File: src/rtl/snake_pkg.sv
// snake_pkg: playfield constants, spawner FSM states and Galois LFSR tap table
// rev 1.0
`default_nettype none

package snake_pkg;

  localparam int PF_X_W   = 7;
  localparam int PF_Y_W   = 6;
  localparam int PF_X_MIN = 5;
  localparam int PF_X_MAX = 67;
  localparam int PF_Y_MIN = 7;
  localparam int PF_Y_MAX = 53;
  localparam int PF_X_RST = 40;
  localparam int PF_Y_RST = 30;

  typedef enum logic [1:0] {
    IDLE  = 2'd0,
    DRAW  = 2'd1,
    CHECK = 2'd2
  } spawn_state_t;

  // Right-shifting Galois feedback masks for maximal-length sequences; 0 = unsupported width.
  function automatic logic [31:0] lfsr_taps(input int w);
    case (w)
      4:       return 32'h0000_000C;
      5:       return 32'h0000_0014;
      6:       return 32'h0000_0030;
      7:       return 32'h0000_0060;
      8:       return 32'h0000_00B8;
      16:      return 32'h0000_B400;
      24:      return 32'h00E1_0000;
      32:      return 32'h8020_0003;
      default: return 32'h0000_0000;
    endcase
  endfunction

endpackage

`default_nettype wire

File: src/rtl/lfsr_gen.sv
// lfsr_gen: free-running right-shift Galois LFSR, taps from the shared tap table
// rev 1.0
`default_nettype none

module lfsr_gen
  import snake_pkg::*;
#(
  parameter int           W    = 16,
  parameter logic [W-1:0] SEED = W'(16'hACE1)
) (
  input  logic         clk,
  input  logic         rst,
  output logic [W-1:0] state
);

  localparam logic [W-1:0] TAPS = W'(lfsr_taps(W));

  if (TAPS == '0 || SEED == '0) begin : g_bad_params
    $error("lfsr_gen: unsupported width or zero seed");
  end

  always_ff @(posedge clk or posedge rst) begin
    if (rst) begin
      state <= SEED;
    end else begin
      state <= {1'b0, state[W-1:1]} ^ (state[0] ? TAPS : '0);
    end
  end

endmodule

`default_nettype wire

File: src/rtl/apple_spawner.sv
// apple_spawner: draws LFSR-based candidates inside the playfield window and
// retries against the snake-body occupancy query until a free cell or budget end. rev 1.0
`default_nettype none

module apple_spawner
  import snake_pkg::*;
#(
  parameter int                X_W       = PF_X_W,
  parameter int                Y_W       = PF_Y_W,
  parameter int                X_MIN     = PF_X_MIN,
  parameter int                X_MAX     = PF_X_MAX,
  parameter int                Y_MIN     = PF_Y_MIN,
  parameter int                Y_MAX     = PF_Y_MAX,
  parameter int                X_RST     = PF_X_RST,
  parameter int                Y_RST     = PF_Y_RST,
  parameter int                LFSR_W    = 16,
  parameter logic [LFSR_W-1:0] SEED      = LFSR_W'(16'hACE1),
  parameter int                MAX_TRIES = 8
) (
  input  logic           clk_25M,
  input  logic           rst,
  input  logic           apple_gen,
  input  logic           occ_ack,
  input  logic           occ_hit,
  output logic           occ_req,
  output logic [X_W-1:0] occ_x,
  output logic [Y_W-1:0] occ_y,
  output logic [X_W-1:0] apple_x_pos,
  output logic [Y_W-1:0] apple_y_pos,
  output logic           apple_busy,
  output logic           apple_done,
  output logic           apple_fail
);

  localparam int SX  = X_MAX - X_MIN + 1;
  localparam int SY  = Y_MAX - Y_MIN + 1;
  localparam int WX  = $clog2(SX);
  localparam int WY  = $clog2(SY);
  localparam int WXP = WX + 1;
  localparam int WYP = WY + 1;
  localparam logic [WX:0] SX_V = WXP'(SX);
  localparam logic [WY:0] SY_V = WYP'(SY);

  if ((2 ** WX) > 2 * SX || (2 ** WY) > 2 * SY || WX + WY > LFSR_W ||
      X_MAX >= (2 ** X_W) || Y_MAX >= (2 ** Y_W)) begin : g_bad_window
    $error("apple_spawner: window does not fit the coordinate or LFSR widths");
  end

  if (X_RST < X_MIN || X_RST > X_MAX || Y_RST < Y_MIN || Y_RST > Y_MAX ||
      MAX_TRIES < 1 || MAX_TRIES > 255) begin : g_bad_config
    $error("apple_spawner: reset position outside window or illegal try budget");
  end

  logic [LFSR_W-1:0] lfsr;

  lfsr_gen #(
    .W    (LFSR_W),
    .SEED (SEED)
  ) u_lfsr (
    .clk   (clk_25M),
    .rst   (rst),
    .state (lfsr)
  );

  if (WX + WY < LFSR_W) begin : g_unused_lfsr
    logic unused_lfsr_hi;
    assign unused_lfsr_hi = ^lfsr[LFSR_W-1:WX+WY];
  end

  // One conditional subtract is enough because the raw field is below 2*span.
  logic [WX-1:0]  raw_x, fold_x;
  logic [WY-1:0]  raw_y, fold_y;
  logic [X_W-1:0] cand_x;
  logic [Y_W-1:0] cand_y;

  always_comb begin
    raw_x  = lfsr[WX-1:0];
    raw_y  = lfsr[WX+WY-1:WX];
    fold_x = ({1'b0, raw_x} >= SX_V) ? WX'({1'b0, raw_x} - SX_V) : raw_x;
    fold_y = ({1'b0, raw_y} >= SY_V) ? WY'({1'b0, raw_y} - SY_V) : raw_y;
    cand_x = X_W'(X_MIN) + X_W'(fold_x);
    cand_y = Y_W'(Y_MIN) + Y_W'(fold_y);
  end

  spawn_state_t state, state_nxt;
  logic [7:0]   tries;
  logic         last_try;

  assign last_try = (tries == 8'(MAX_TRIES));

  always_ff @(posedge clk_25M or posedge rst) begin
    if (rst) begin
      state <= IDLE;
    end else begin
      state <= state_nxt;
    end
  end

  always_comb begin
    state_nxt = state;
    case (state)
      IDLE:    if (apple_gen) state_nxt = DRAW;
      DRAW:    state_nxt = CHECK;
      CHECK: begin
        if (occ_ack) begin
          state_nxt = (occ_hit && !last_try) ? DRAW : IDLE;
        end
      end
      default: state_nxt = IDLE;
    endcase
  end

  always_ff @(posedge clk_25M or posedge rst) begin
    if (rst) begin
      tries       <= '0;
      occ_req     <= 1'b0;
      occ_x       <= '0;
      occ_y       <= '0;
      apple_x_pos <= X_W'(X_RST);
      apple_y_pos <= Y_W'(Y_RST);
      apple_busy  <= 1'b0;
      apple_done  <= 1'b0;
      apple_fail  <= 1'b0;
    end else begin
      apple_done <= 1'b0;
      apple_fail <= 1'b0;
      apple_busy <= (state_nxt != IDLE);
      case (state)
        IDLE: begin
          if (apple_gen) tries <= '0;
        end
        DRAW: begin
          occ_x   <= cand_x;
          occ_y   <= cand_y;
          tries   <= tries + 8'd1;
          occ_req <= 1'b1;
        end
        CHECK: begin
          if (occ_ack) begin
            occ_req <= 1'b0;
            // Budget exhausted: the last candidate is committed anyway and flagged.
            if (!occ_hit || last_try) begin
              apple_x_pos <= occ_x;
              apple_y_pos <= occ_y;
              apple_done  <= 1'b1;
              apple_fail  <= occ_hit;
            end
          end
        end
        default: ;
      endcase
    end
  end

endmodule

`default_nettype wire

File: config.mk
export PLATFORM = asap7
export DESIGN_NAME = apple_spawner
export DESIGN_NICKNAME = d
export VERILOG_FILES = /design/src/rtl/snake_pkg.sv /design/src/rtl/lfsr_gen.sv /design/src/rtl/apple_spawner.sv
export SDC_FILE = /design/constraint.sdc
export NUM_CORES = 1
export LEC_CHECK = 0
export BUFFER_PORTS_ARGS = -buffer_cell BUFx2_ASAP7_75t_R
export CAP_MARGIN = 40
export CORE_ASPECT_RATIO = 2
export CORE_UTILIZATION = 63
export CORNER = BC
export DETAILED_ROUTE_END_ITERATION = 10
export PLACE_DENSITY = 0.87
export SYNTH_ARGS = -nofsm -noshare
export SYNTH_HDL_FRONTEND = slang
export SYNTH_SLANG_ARGS = --single-unit
File: constraint.sdc
# times in ps, capacitances in fF
create_clock -name clk_25M -period 370 [get_ports clk_25M]
set_input_delay 18.5 -clock clk_25M [delete_from_list [all_inputs] [get_ports clk_25M]]
set_output_delay 18.5 -clock clk_25M [all_outputs]
set_load 0.5 [all_outputs]
==> metrics.md, run 1 <==
| Metric | Value |
|---|---|
| Site Rows | `40` |
| Max_cap viols | `0` |
| Clk network pwr share | `18.9%` |
| Most frequent cells in the layout | `DFFASRHQNx1 (56), TIEHIx1 (56), INVx1 (55)` |
| M4 routed WL | `45 um` |
| Critical path origin | `state[1]` |
| Iter 0 DRT Violations | `43` |
| Xor and xnor area share after synthesis | `4.200%` |
| Inserted Diodes | `0` |
| Post-Syn Instances | `245` |
| Element type at the critical path end | `flip-flop` |
| Internal power | `0.4073 mW` |
| Global Route Usage Sum | `8.104%` |
| Post-synthesis compound-gate area fraction | `19.24%` |
| Final setup margin | `131.1 ps` |
| RePlAce Congestion | `0.4973` |
| Wire length on M2 | `182 um` |
| Routed length on M3 | `357 um` |
| Core area | `58.90 um^2` |
| Nets | `346` |
| H-Tree Depth | `2` |
| Vias | `2397` |
| First-pass GRT wire length | `1031 um` |
| Worst skew pair latency | `45 ps` |
| Register bit total from synthesis | `56` |
| RSZ-0062 raised after global routing | `no` |
| Startpoint Class | `flip-flop` |
| Synth cell types | `29` |
| FMAX | `4186 MHz` |
| Max Buffers Root-to-Sink | `2` |
| Max-slew violations | `0` |
| Net switching power figure | `0.2283 mW` |
| Worst slack at placement | `136.7 ps` |
| Combinational Power Share | `33.4%` |
| Post-synthesis adder-cell area fraction | `0%` |
| Drt first pass iters | `2` |
| Reg power frac | `47.7%` |
| Syn. warnings | `1` |
| Root Driver | `BUFx4` |
| Simple-gate portion of the synthesized area | `11.87%` |
| Area Growth Syn to Fin | `21.15%` |
| Setup TNS | `0 ps` |
| CP required | `400 ps` |
| Post-CTS Resized | `0` |
| Die footprint | `97.64 um^2` |
| Pleak | `20.88 nW` |
| CTS tree | `done` |
| PD cells | `13740 nW/um^2` |
| IO Port Bufs | `34` |
| VDD IR-drop max | `8.217 mV` |
| Die Y | `13.01 um` |
| Share of the clock period used by the worst path after layout | `64.56%` |
| Largest family of logic cells by synthesized area | `compound AO/OA/AOI/OAI gates` |
| CTS Hold Bufs | `8` |
| Ratio of cells with drive above 1 in the final layout | `28.95%` |
| HP Class | `input pin to flip-flop` |
| Antenna-violating nets left | `0` |
| Max_slew headroom | `66.44%` |
| Grt total ovfl | `0` |
| Hold path startpoint | `occ_ack` |
| Number of global-route vias before repair | `2302` |
| Via density | `5.680` |
| DIE WIDTH | `7.505 um` |
| Mean Syn Cell Area | `0.1559 um^2` |
| DR WL/cell | `1.436 um` |
| Syn Std Cell Area | `38.19 um^2` |
| Worst Tran Pin Value | `107.4 ps` |
| Endpoints failing setup | `0` |
| Post-CTS setup buffer count | `0` |
| Layout Utilization | `78.54%` |
| Seq/Total Area, Yosys | `55.59%` |
| Initial Util | `64.83%` |
| Top sig layer | `M5` |
| Critical path arrival | `269 ps` |
| Total CTS buffers | `5` |
| Largest net degree at the start of global routing | `19` |
| Overall routed net length | `606 um` |
| Sw frac | `35.92%` |
| Clk pin slew, worst setup/hold paths | `22 ps` |
| Critical path peak fanout | `16` |
| Num ports | `35` |
| Layout Skew | `3.051 ps` |
| Reg2Reg Launch Point | `state[1]` |
| Final Hold Fails | `0` |
| Final Critical Period | `238.9 ps` |
| Residual DRC | `0` |
| Detailed placement HPWL | `491.5 um` |
| Kind of critical path | `flip-flop to flip-flop` |
| Outcome | `completed` |
| Clock sinks | `56` |
-- final timing paths --
kind / endpoint / slack (ps) / cells after the start
max: apple_y_pos[5] / 131 / 4
min: state[1] / 3 / 4
max reg2reg: apple_y_pos[5] / 131 / 4
min reg2reg: u_lfsr.state[11] / 32 / 1
max in group asynchronous: apple_fail / 276 / 6
min in group asynchronous: apple_x_pos[6] / 11 / 4
-- registers in the layout, indices dropped and copies added, names as in the netlist, 2 cells and up --
name / cells
u_lfsr.state: 16
apple_y_pos: 6
tries: 8
state: 2
apple_x_pos: 7
occ_x: 7
occ_y: 6
-- worst max-delay path: stages (launching register included) --
cell,delay [ps]
DFFASRHQNx1,70
INVx1,25
AND3x1,49
OAI21x1,57
AOI21x1,18
-- cell usage after synthesis --
master | instances | share of area [%]
DFFASRHQNx1 | 56 | 56
INVx1 | 55 | 6.3
AOI21x1 | 16 | 4.9
OA211x2 | 15 | 4.6
AO21x1 | 11 | 2.5
OA21x2 | 10 | 2.7
AND3x1 | 8 | 1.8
BUFx2 | 8 | 1.5
NOR2x1 | 7 | 1.6
OAI21x1 | 7 | 2.1
XNOR2x2 | 7 | 2.9
AND2x2 | 6 | 1.4
OR4x1 | 6 | 1.6
NAND2x1 | 5 | 1.1
OR3x1 | 5 | 1.1
BUFx6f | 3 | 1.1
OR5x1 | 3 | 0.92
XOR2x2 | 3 | 1.3
AND4x1 | 2 | 0.53
AO32x1 | 2 | 0.61
OAI22x1 | 2 | 0.76
AND5x2 | 1 | 0.76
AO21x2 | 1 | 0.27
AO22x1 | 1 | 0.34
AOI211x1 | 1 | 0.46
NOR2x2 | 1 | 0.38
OR2x2 | 1 | 0.23
OR3x4 | 1 | 0.34
TIEHIx1 | 1 | 0.11
-- layout make-up --
type                    instances  area [um^2]
well taps                      80        2.333
repair buffers                 45        3.499
tie cells                      56        2.449
multi-input cells             122        13.49
inverters                      55        2.406
fillers                       277        12.64
flip-flops and latches         56        21.23
clock inverters                 2       0.1750
clock buffers                   6       0.6853
-- logic make-up (layout without fill, tap and decap cells) --
logic type / after synthesis / after routing
compound gates: 66 / 66
xor+xnor: 10 / 10
buf+inv: 66 / 108
flops: 56 / 56
other cells: 1 / 56
simple gates: 46 / 46
-- stage by stage --
stage | cells | hold slack [ps] | power, mW | cell area [um^2]
5_1_grt | 422 | 2.427 | 0.6601 | 46.26
3_5_place_dp | 406 | 30.94 | 0.5200 | 44.82
3_3_place_gp | 405 | 30.70 | 0.5145 | 44.56
6_report | 422 | 3.445 | 0.6356 | 46.26
2_1_floorplan | 300 | 17.29 | 0.4645 | 40.59
4_1_cts | 422 | 1.651 | 0.6388 | 46.26
-- power groups by stage --
stage / Clock (mW) / Combinational, mW / Sequential (mW)
final: 0.120 / 0.212 / 0.303
after global placement: 0 / 0.206 / 0.309
after detailed placement: 0 / 0.210 / 0.310
after global routing: 0.127 / 0.226 / 0.307
after CTS: 0.121 / 0.214 / 0.304
after floorplan: 0 / 0.173 / 0.292
-- layer usage --
metal / up-vias / track usage [%]
M3: 118 / 19.24
M6: 0 / 0
M7: - / 0
M2: 1319 / 14.40
M4: 26 / 2.458
M1: 934 / -
M5: 0 / 3.097
(Power assumes the default switching activity.)
==> inputs of run 2 (changes only) <==
Settings changed: ABC_AREA from default to 1, CORE_UTILIZATION 63 to 58, PLACE_DENSITY 0.87 to 0.81.
Clock period 370 ps to 220 ps, I/O delays scaled along.
==> run 2 against run 1 <==
Effect of this change:
- the run now ends with negative hold slack unresolved
- setup slack got worse by 100 ps
- clock power up 65%
- global-route usage is 0.52 points lower
- clock-buffer cell count grew 1
- via count down 0.88%
- critical endpoint unchanged
- clock skew grew 0.080 ps
- power grew 35%
- die area is 6.6% higher
- sequential share of layout area down 0.60 points
- flip-flop and latch count is the same
- sequential power grew 22%
- critical path type unchanged
==> metrics.md, run 2 <==
| Metric | Value |
|---|---|
| Initial Util | `59.27% (-5.6 points)` |
| IO Port Bufs | `34 (unchanged)` |
| Max Buffers Root-to-Sink | `2 (unchanged)` |
| Share of the clock period used by the worst path after layout | `87.40% (+23 points)` |
| Residual DRC | `0 (unchanged)` |
| Sw frac | `36.42% (+0.50 points)` |
| Register bit total from synthesis | `56 (unchanged)` |
| Final Non-Filler Cells | `445 (+5.5%)` |
| Number of flip-flops in the largest register | `16 (unchanged)` |
| Via density | `5.339 (-6.0%)` |
| Nets | `365 (+5.5%)` |
| Clock sinks | `56 (unchanged)` |
| Max_cap viols | `0 (unchanged)` |
| Num ports | `35 (unchanged)` |
| Most common cell in the netlist | `INVx1` |
| Worst path cell trace | `INVx1 > AND4x1 > AOI21x1 > INVx2 > NAND2x2 > BUFx3 > NOR2x1 > AO21x1` |
| Reg2reg end | `apple_y_pos[5]` |
| Leading area contributor after synthesis | `DFFASRHQNx1` |
| H-Tree Depth | `2 (unchanged)` |
| Worst skew pair latency | `45 ps (about the same)` |
| Outcome | `finished, violations left` |
| Layout Skew | `3.132 ps (+0.08030 ps)` |
| Ratio of cells with drive above 1 in the final layout | `24.38% (-4.6 points)` |
| First-pass GRT wire length | `1009 um (-2.1%)` |
| Clk network pwr share | `23.2% (+4.3 points)` |
| Fraction of registers with async set or reset after synthesis | `100.0% (unchanged)` |
| Total power | `0.8560 mW (+35%)` |
| Global Route Usage Sum | `7.589% (-0.52 points)` |
| Vias | `2376 (-0.88%)` |
| Root Driver | `BUFx4` |
| CTS tree | `done` |
| Seq/Total Area, Yosys | `55.70% (+0.11 points)` |
| Combinational Power Share | `33.5% (about the same)` |
| Most common cell after layout, fill and taps aside | `INVx1` |
| RePlAce Congestion | `0.5003 (+0.60%)` |
| Post-CTS Resized | `0 (unchanged)` |
| Drt first pass iters | `2 (unchanged)` |
| Grt total ovfl | `0 (unchanged)` |
| Violated checks | `negative hold slack` |
| DIE WIDTH | `7.731 um (+3.0%)` |
| Inserted Diodes | `0 (unchanged)` |
| Mean Syn Cell Area | `0.1489 um^2 (-4.5%)` |
| Fill cells | `338 (+22%)` |
| Most frequent cells in the layout | `INVx1 (60), DFFASRHQNx1 (56), TIEHIx1 (56)` |
| Overall routed net length | `587 um (-3.1%)` |
| Pleak | `20.57 nW (-1.5%)` |
| R2R setup slack | `28 ps (-103 ps)` |
| CP peak stage delay | `55 ps (-16 ps)` |
| Startpoint Class | `flip-flop` |
| Largest net degree at the start of global routing | `37 (+18)` |
| Post-synth top flop | `DFFASRHQNx1` |
| Post-CTS setup buffer count | `0 (unchanged)` |
| Top cell type's share of synthesized area | `55.70% (+0.11 points)` |
| Kind of critical path | `flip-flop to flip-flop` |
| Dpl cells | `430 (+5.9%)` |
| Max_slew headroom | `55.44% (-11 points)` |
| Syn. warnings | `1 (unchanged)` |
| Total CTS buffers | `5 (unchanged)` |
| Die Y | `13.46 um (+3.5%)` |
| Post-Layout Inst Area | `46.87 um^2 (+1.3%)` |
| Detailed placement HPWL | `475.2 um (-3.3%)` |
| Endpoints failing setup | `0 (unchanged)` |
| Layout Utilization | `72.90% (-5.6 points)` |
| Iter 0 DRT Violations | `44 (+2.3%)` |
| Reg power frac | `43.4% (-4.3 points)` |
| Syn Std Cell Area | `38.11 um^2 (-0.19%)` |
| Setup TNS | `0 ps (unchanged)` |
| Die footprint | `104.1 um^2 (+6.6%)` |
| Number of global-route vias before repair | `2372 (+3.0%)` |
| Worst Tran Pin Value | `142.6 ps (+35.20 ps)` |
| Clk pin slew, worst setup/hold paths | `22 ps (about the same)` |
| RSZ-0062 raised after global routing | `no` |
| Post-Syn Instances | `256 (+4.5%)` |
| Final setup margin | `27.72 ps (-103.4 ps)` |
| Final Hold Fails | `3 (+3)` |
| VDD IR-drop max | `14.99 mV (+82%)` |
| Regs by FF count | `u_lfsr.state x16, tries x8` |
| Site Rows | `42 (+5.0%)` |
| Antenna-violating nets left | `0 (unchanged)` |
| Final Critical Period | `192.3 ps (-46.58 ps)` |
| Area Growth Syn to Fin | `22.99%` |
| Max-slew violations | `0 (unchanged)` |
| Internal power | `0.5442 mW (+34%)` |
| Element type at the critical path end | `flip-flop` |
| Net switching power figure | `0.3117 mW (+37%)` |
| CP required | `251 ps (-149 ps)` |
| Synth top area cells | `DFFASRHQNx1 (56%), INVx1 (7.0%), NOR2x1 (6.7%)` |
| Reg2Reg Launch Point | `tries[3]` |
| Worst slack at placement | `31.32 ps (-105.4 ps)` |
| Synth cell types | `32 (+10%)` |
| DP Area | `45.52 um^2 (+1.6%)` |
| FMAX | `5201 MHz (+24%)` |
| Critical path arrival | `224 ps (-46 ps)` |
| Slowest cell on the critical path | `DFFASRHQNx1` |
| HP Class | `input pin to asynchronous set/reset pin` |
| Top reg by flops | `u_lfsr.state` |
| Reg2Reg Depth | `8 (+4)` |
| DR WL/cell | `1.319 um (-8.1%)` |
| PD cells | `18260 nW/um^2 (+33%)` |
| Core area | `64.30 um^2 (+9.2%)` |
| Final Hold Slack | `-3.573 ps (-7.018 ps)` |
| Synth top cells by count | `INVx1 (61), DFFASRHQNx1 (56), NOR2x1 (29)` |
| Critical path peak fanout | `10 (-6)` |
[run 2: cell types whose count changed after synthesis, sizes merged, moves of 4 or more]
cell   change
BUF        -4
INV        +8
AO21       +9
OA21       -4
NOR2      +22
OAI21      +7
AOI21      -9
XNOR2      -7
OR3        -5
NAND2      +9
XOR2       +4
OA211     -15
[run 2: worst max path at each step]
stage                         from             end  cells after the start
after floorplan           tries[0]  apple_y_pos[0]                      7
after global placement    tries[0]  apple_y_pos[1]                      7
after detailed placement  tries[3]  apple_y_pos[5]                      8
after CTS                 tries[3]  apple_y_pos[5]                      8
after global routing      tries[3]  apple_y_pos[5]                      8
final                     tries[3]  apple_y_pos[5]                      8
[run 2: logic make-up (layout without fill, tap and decap cells)]
kind of cell              Yosys count  in the layout  synth area share (%)
buffers and inverters              70            120                 8.990
and+or+nand+nor                    63             63                 15.46
AOI/OAI and AO/OA                  59             59                 16.79
DFF                                56             56                 55.70
xor gates and xnor gates            7              7                 2.946
other                               1             56                0.1148
[run 2: what timing repair did]
action / in CTS / in global routing
endpoints found under the setup margin: 0 / 0
hold buffers: 7 / 0
endpoints found under the hold margin: 30 / 0
[run 2: power groups by stage]
stage	logic [mW]	registers, mW	clock network [mW]
final	0.286	0.371	0.198
after floorplan	0.213	0.380	0
after global placement	0.278	0.379	0
after CTS	0.289	0.372	0.202
after global routing	0.303	0.374	0.213
after detailed placement	0.282	0.381	0
[run 2: cell type report]
cell class,instances,area [um^2],area share (%)
clock buffer,7,0.7582,1.617
timing repair buffer,49,3.689,7.869
clock inverter,1,0.08748,0.1866
inverter,63,2.799,5.972
tie,56,2.449,5.226
tap,84,2.449,5.226
multi-input combinational,129,13.41,28.62
sequential,56,21.23,45.29
[run 2: critical path, delay by kind of cell (launching register included)]
family / cells / cell delay, ps
simple gates: 3 / 49
compound gates: 2 / 25
flops: 1 / 55
buf+inv: 3 / 48
[run 2: metal layers]
metal	wire length, um	vias up	GRT usage, %
M1	-	939	-
M2	188	1302	14.27
M3	330	114	17.20
M4	51	21	2.537
M5	17	0	2.698
M6	0	0	0
M7	0	-	0
==> inputs of run 3 (changes only) <==
Settings changed: CORE_UTILIZATION 58 to 35, PLACE_DENSITY 0.81 to default, PLACE_DENSITY_LB_ADDON from default to 0.05.
==> run 3 against run 2 <==
Effect of this change:
- sequential share of layout area fell by 0.99 points
- highest routed layer unchanged
- largest power group unchanged
- combinational power barely moved
- critical path type unchanged
- critical path depth fell by 1
- setup slack got worse by 1.5 ps
- die area rose by 51%
- clock power rose by 24%
- the run now ends clean
- cell count rose by 5.4%
- clock-buffer cell count did not move
- utilization fell by 28 points
==> metrics.md, run 3 (synthesis results as in run 2) <==
| Metric | Value |
|---|---|
| Endpoints failing setup | `0 (unchanged)` |
| Reg power frac | `41.3% (-2.1 points)` |
| Kind of critical path | `flip-flop to flip-flop` |
| Clock sinks | `56 (unchanged)` |
| Top reg by flops | `u_lfsr.state` |
| Residual DRC | `0 (unchanged)` |
| DP Area | `46.34 um^2 (+1.8%)` |
| Iter 0 DRT Violations | `16 (-64%)` |
| Layout Skew | `3.812 ps (+0.6800 ps)` |
| DIE WIDTH | `9.378 um (+21%)` |
| Reg2Reg Launch Point | `u_lfsr.state[7]` |
| Final Critical Period | `193.8 ps (+1.525 ps)` |
| Initial Util | `35.59% (-24 points)` |
| Core area | `107.1 um^2 (+67%)` |
| Max_cap viols | `0 (unchanged)` |
| Inserted Diodes | `0 (unchanged)` |
| Number of flip-flops in the largest register | `16 (unchanged)` |
| RePlAce Congestion | `0.5160 (+3.1%)` |
| Clk network pwr share | `27.2% (+4.0 points)` |
| Area Growth Syn to Fin | `25.75%` |
| Largest net degree at the start of global routing | `36 (-2.7%)` |
| Number of global-route vias before repair | `2367 (-0.21%)` |
| Combinational Power Share | `31.5% (-2.0 points)` |
| Post-Layout Inst Area | `47.92 um^2 (+2.2%)` |
| First-pass GRT wire length | `1158 um (+15%)` |
| Max_slew headroom | `60.12% (+4.7 points)` |
| Most common cell after layout, fill and taps aside | `INVx1` |
| R2R setup slack | `26 ps (-2 ps)` |
| Pleak | `21.06 nW (+2.4%)` |
| CP peak stage delay | `61 ps (+6 ps)` |
| Slowest cell on the critical path | `DFFASRHQNx1` |
| FMAX | `5160 MHz (-0.79%)` |
| PD cells | `18920 nW/um^2 (+3.6%)` |
| Num ports | `35 (unchanged)` |
| Setup TNS | `0 ps (unchanged)` |
| Outcome | `completed` |
| Max-slew violations | `0 (unchanged)` |
| Post-CTS setup buffer count | `0 (unchanged)` |
| Drt first pass iters | `3 (+1)` |
| CTS tree | `done` |
| Vias | `2372 (-0.17%)` |
| H-Tree Depth | `2 (unchanged)` |
| IO Port Bufs | `34 (unchanged)` |
| Net switching power figure | `0.3247 mW (+4.2%)` |
| RSZ-0062 raised after global routing | `no` |
| Max Buffers Root-to-Sink | `2 (unchanged)` |
| Die footprint | `157.1 um^2 (+51%)` |
| Final Hold Fails | `0 (-3)` |
| Die Y | `16.76 um (+24%)` |
| Overall routed net length | `691 um (+18%)` |
| Via density | `5.058 (-5.3%)` |
| Root Driver | `BUFx4` |
| DR WL/cell | `1.473 um (+12%)` |
| Startpoint Class | `flip-flop` |
| Most frequent cells in the layout | `INVx1 (60), DFFASRHQNx1 (56), TIEHIx1 (56)` |
| Sw frac | `35.81% (-0.61 points)` |
| Internal power | `0.5820 mW (+6.9%)` |
| Cell mode on critical path | `OAI21x1` |
| Site Rows | `54 (+29%)` |
| Detailed placement HPWL | `544.1 um (+14%)` |
| Worst path cell trace | `NOR2x1 > AOI21x1 > OAI21x1 > INVx1 > AND3x1 > OAI21x1 > NAND2x1` |
| Critical path peak fanout | `6 (-4)` |
| Worst skew pair latency | `46 ps (about the same)` |
| Regs by FF count | `u_lfsr.state x16, tries x8` |
| Critical path arrival | `226 ps (+2 ps)` |
| Share of the clock period used by the worst path after layout | `88.10% (+0.69 points)` |
| HP Class | `input pin to asynchronous set/reset pin` |
| Nets | `365 (unchanged)` |
| Ratio of cells with drive above 1 in the final layout | `24.38% (unchanged)` |
| Clk pin slew, worst setup/hold paths | `23 ps (about the same)` |
| Global Route Usage Sum | `5.862% (-1.7 points)` |
| Grt total ovfl | `0 (unchanged)` |
| Reg2Reg Depth | `7 (-1)` |
| Element type at the critical path end | `flip-flop` |
| Antenna-violating nets left | `0 (unchanged)` |
| Worst Tran Pin Value | `127.6 ps (-14.96 ps)` |
| CP required | `252 ps (about the same)` |
| Reg2reg end | `occ_y[3]` |
| Total CTS buffers | `5 (unchanged)` |
| VDD IR-drop max | `5.090 mV (-66%)` |
-- run 3: how the worst max path moves through the flow --
stage | depth (start not counted) | slack, ps | end | from
detailed placement | 7 | 28 | occ_y[3] | u_lfsr.state[7]
floorplan | 7 | 39 | apple_y_pos[0] | tries[0]
global placement | 7 | 28 | occ_y[3] | u_lfsr.state[7]
finish | 7 | 26 | occ_y[3] | u_lfsr.state[7]
CTS | 7 | 24 | occ_y[3] | u_lfsr.state[7]
global route | 7 | 18 | occ_y[3] | u_lfsr.state[7]
-- run 3: final cells by class --
type / count / area [um^2]
Sequential cell: 56 / 21.23
Inverter: 63 / 2.799
Tie cell: 56 / 2.449
Clock buffer: 7 / 0.9769
Multi-Input combinational cell: 129 / 13.41
Tap cell: 108 / 3.149
Timing Repair Buffer: 49 / 3.805
Clock inverter: 1 / 0.1021
Fill cell: 585 / 59.15
-- run 3: timing repair --
| action | CTS | global route |
|---|---|---|
| hold buffers | 7 | 0 |
| endpoints found under the hold margin | 29 | 0 |
| gates resized for setup | 0 | 0 |
-- run 3: metal layers --
layer  routed length [um]  global-route usage [%]
M2                    239                   11.28
M3                    396                   13.27
M4                     30                   1.462
M5                     24                   2.264
M6                      0                       0
M7                      0                       0
-- run 3: worst max-delay path: cells and delay by family, from the launching register on --
family / cells / cell delay (ps)
buffers and inverters: 1 / 20
DFF: 1 / 61
and+or+nand+nor: 3 / 52
AOI/OAI and AO/OA: 3 / 46
-- run 3: power by group through the flow --
stage	Sequential, mW	Combinational [mW]	Clock, mW
finish	0.375	0.286	0.246
global route	0.378	0.305	0.262
CTS	0.375	0.291	0.253
detailed placement	0.384	0.284	0
global placement	0.384	0.283	0
floorplan	0.380	0.213	0
-- run 3: through the flow --
step	hold slack (ps)	cells	total power, mW	util, %	setup WS, ps
detailed placement	22.38	454	0.6686	43.27	27.60
finish	3.569	469	0.9068	44.76	26.19
global route	5.160	469	0.9457	44.76	17.61
CTS	4.514	469	0.9198	44.76	23.58
floorplan	7.364	311	0.5935	-	38.75
global placement	21.74	454	0.6668	43.27	27.62
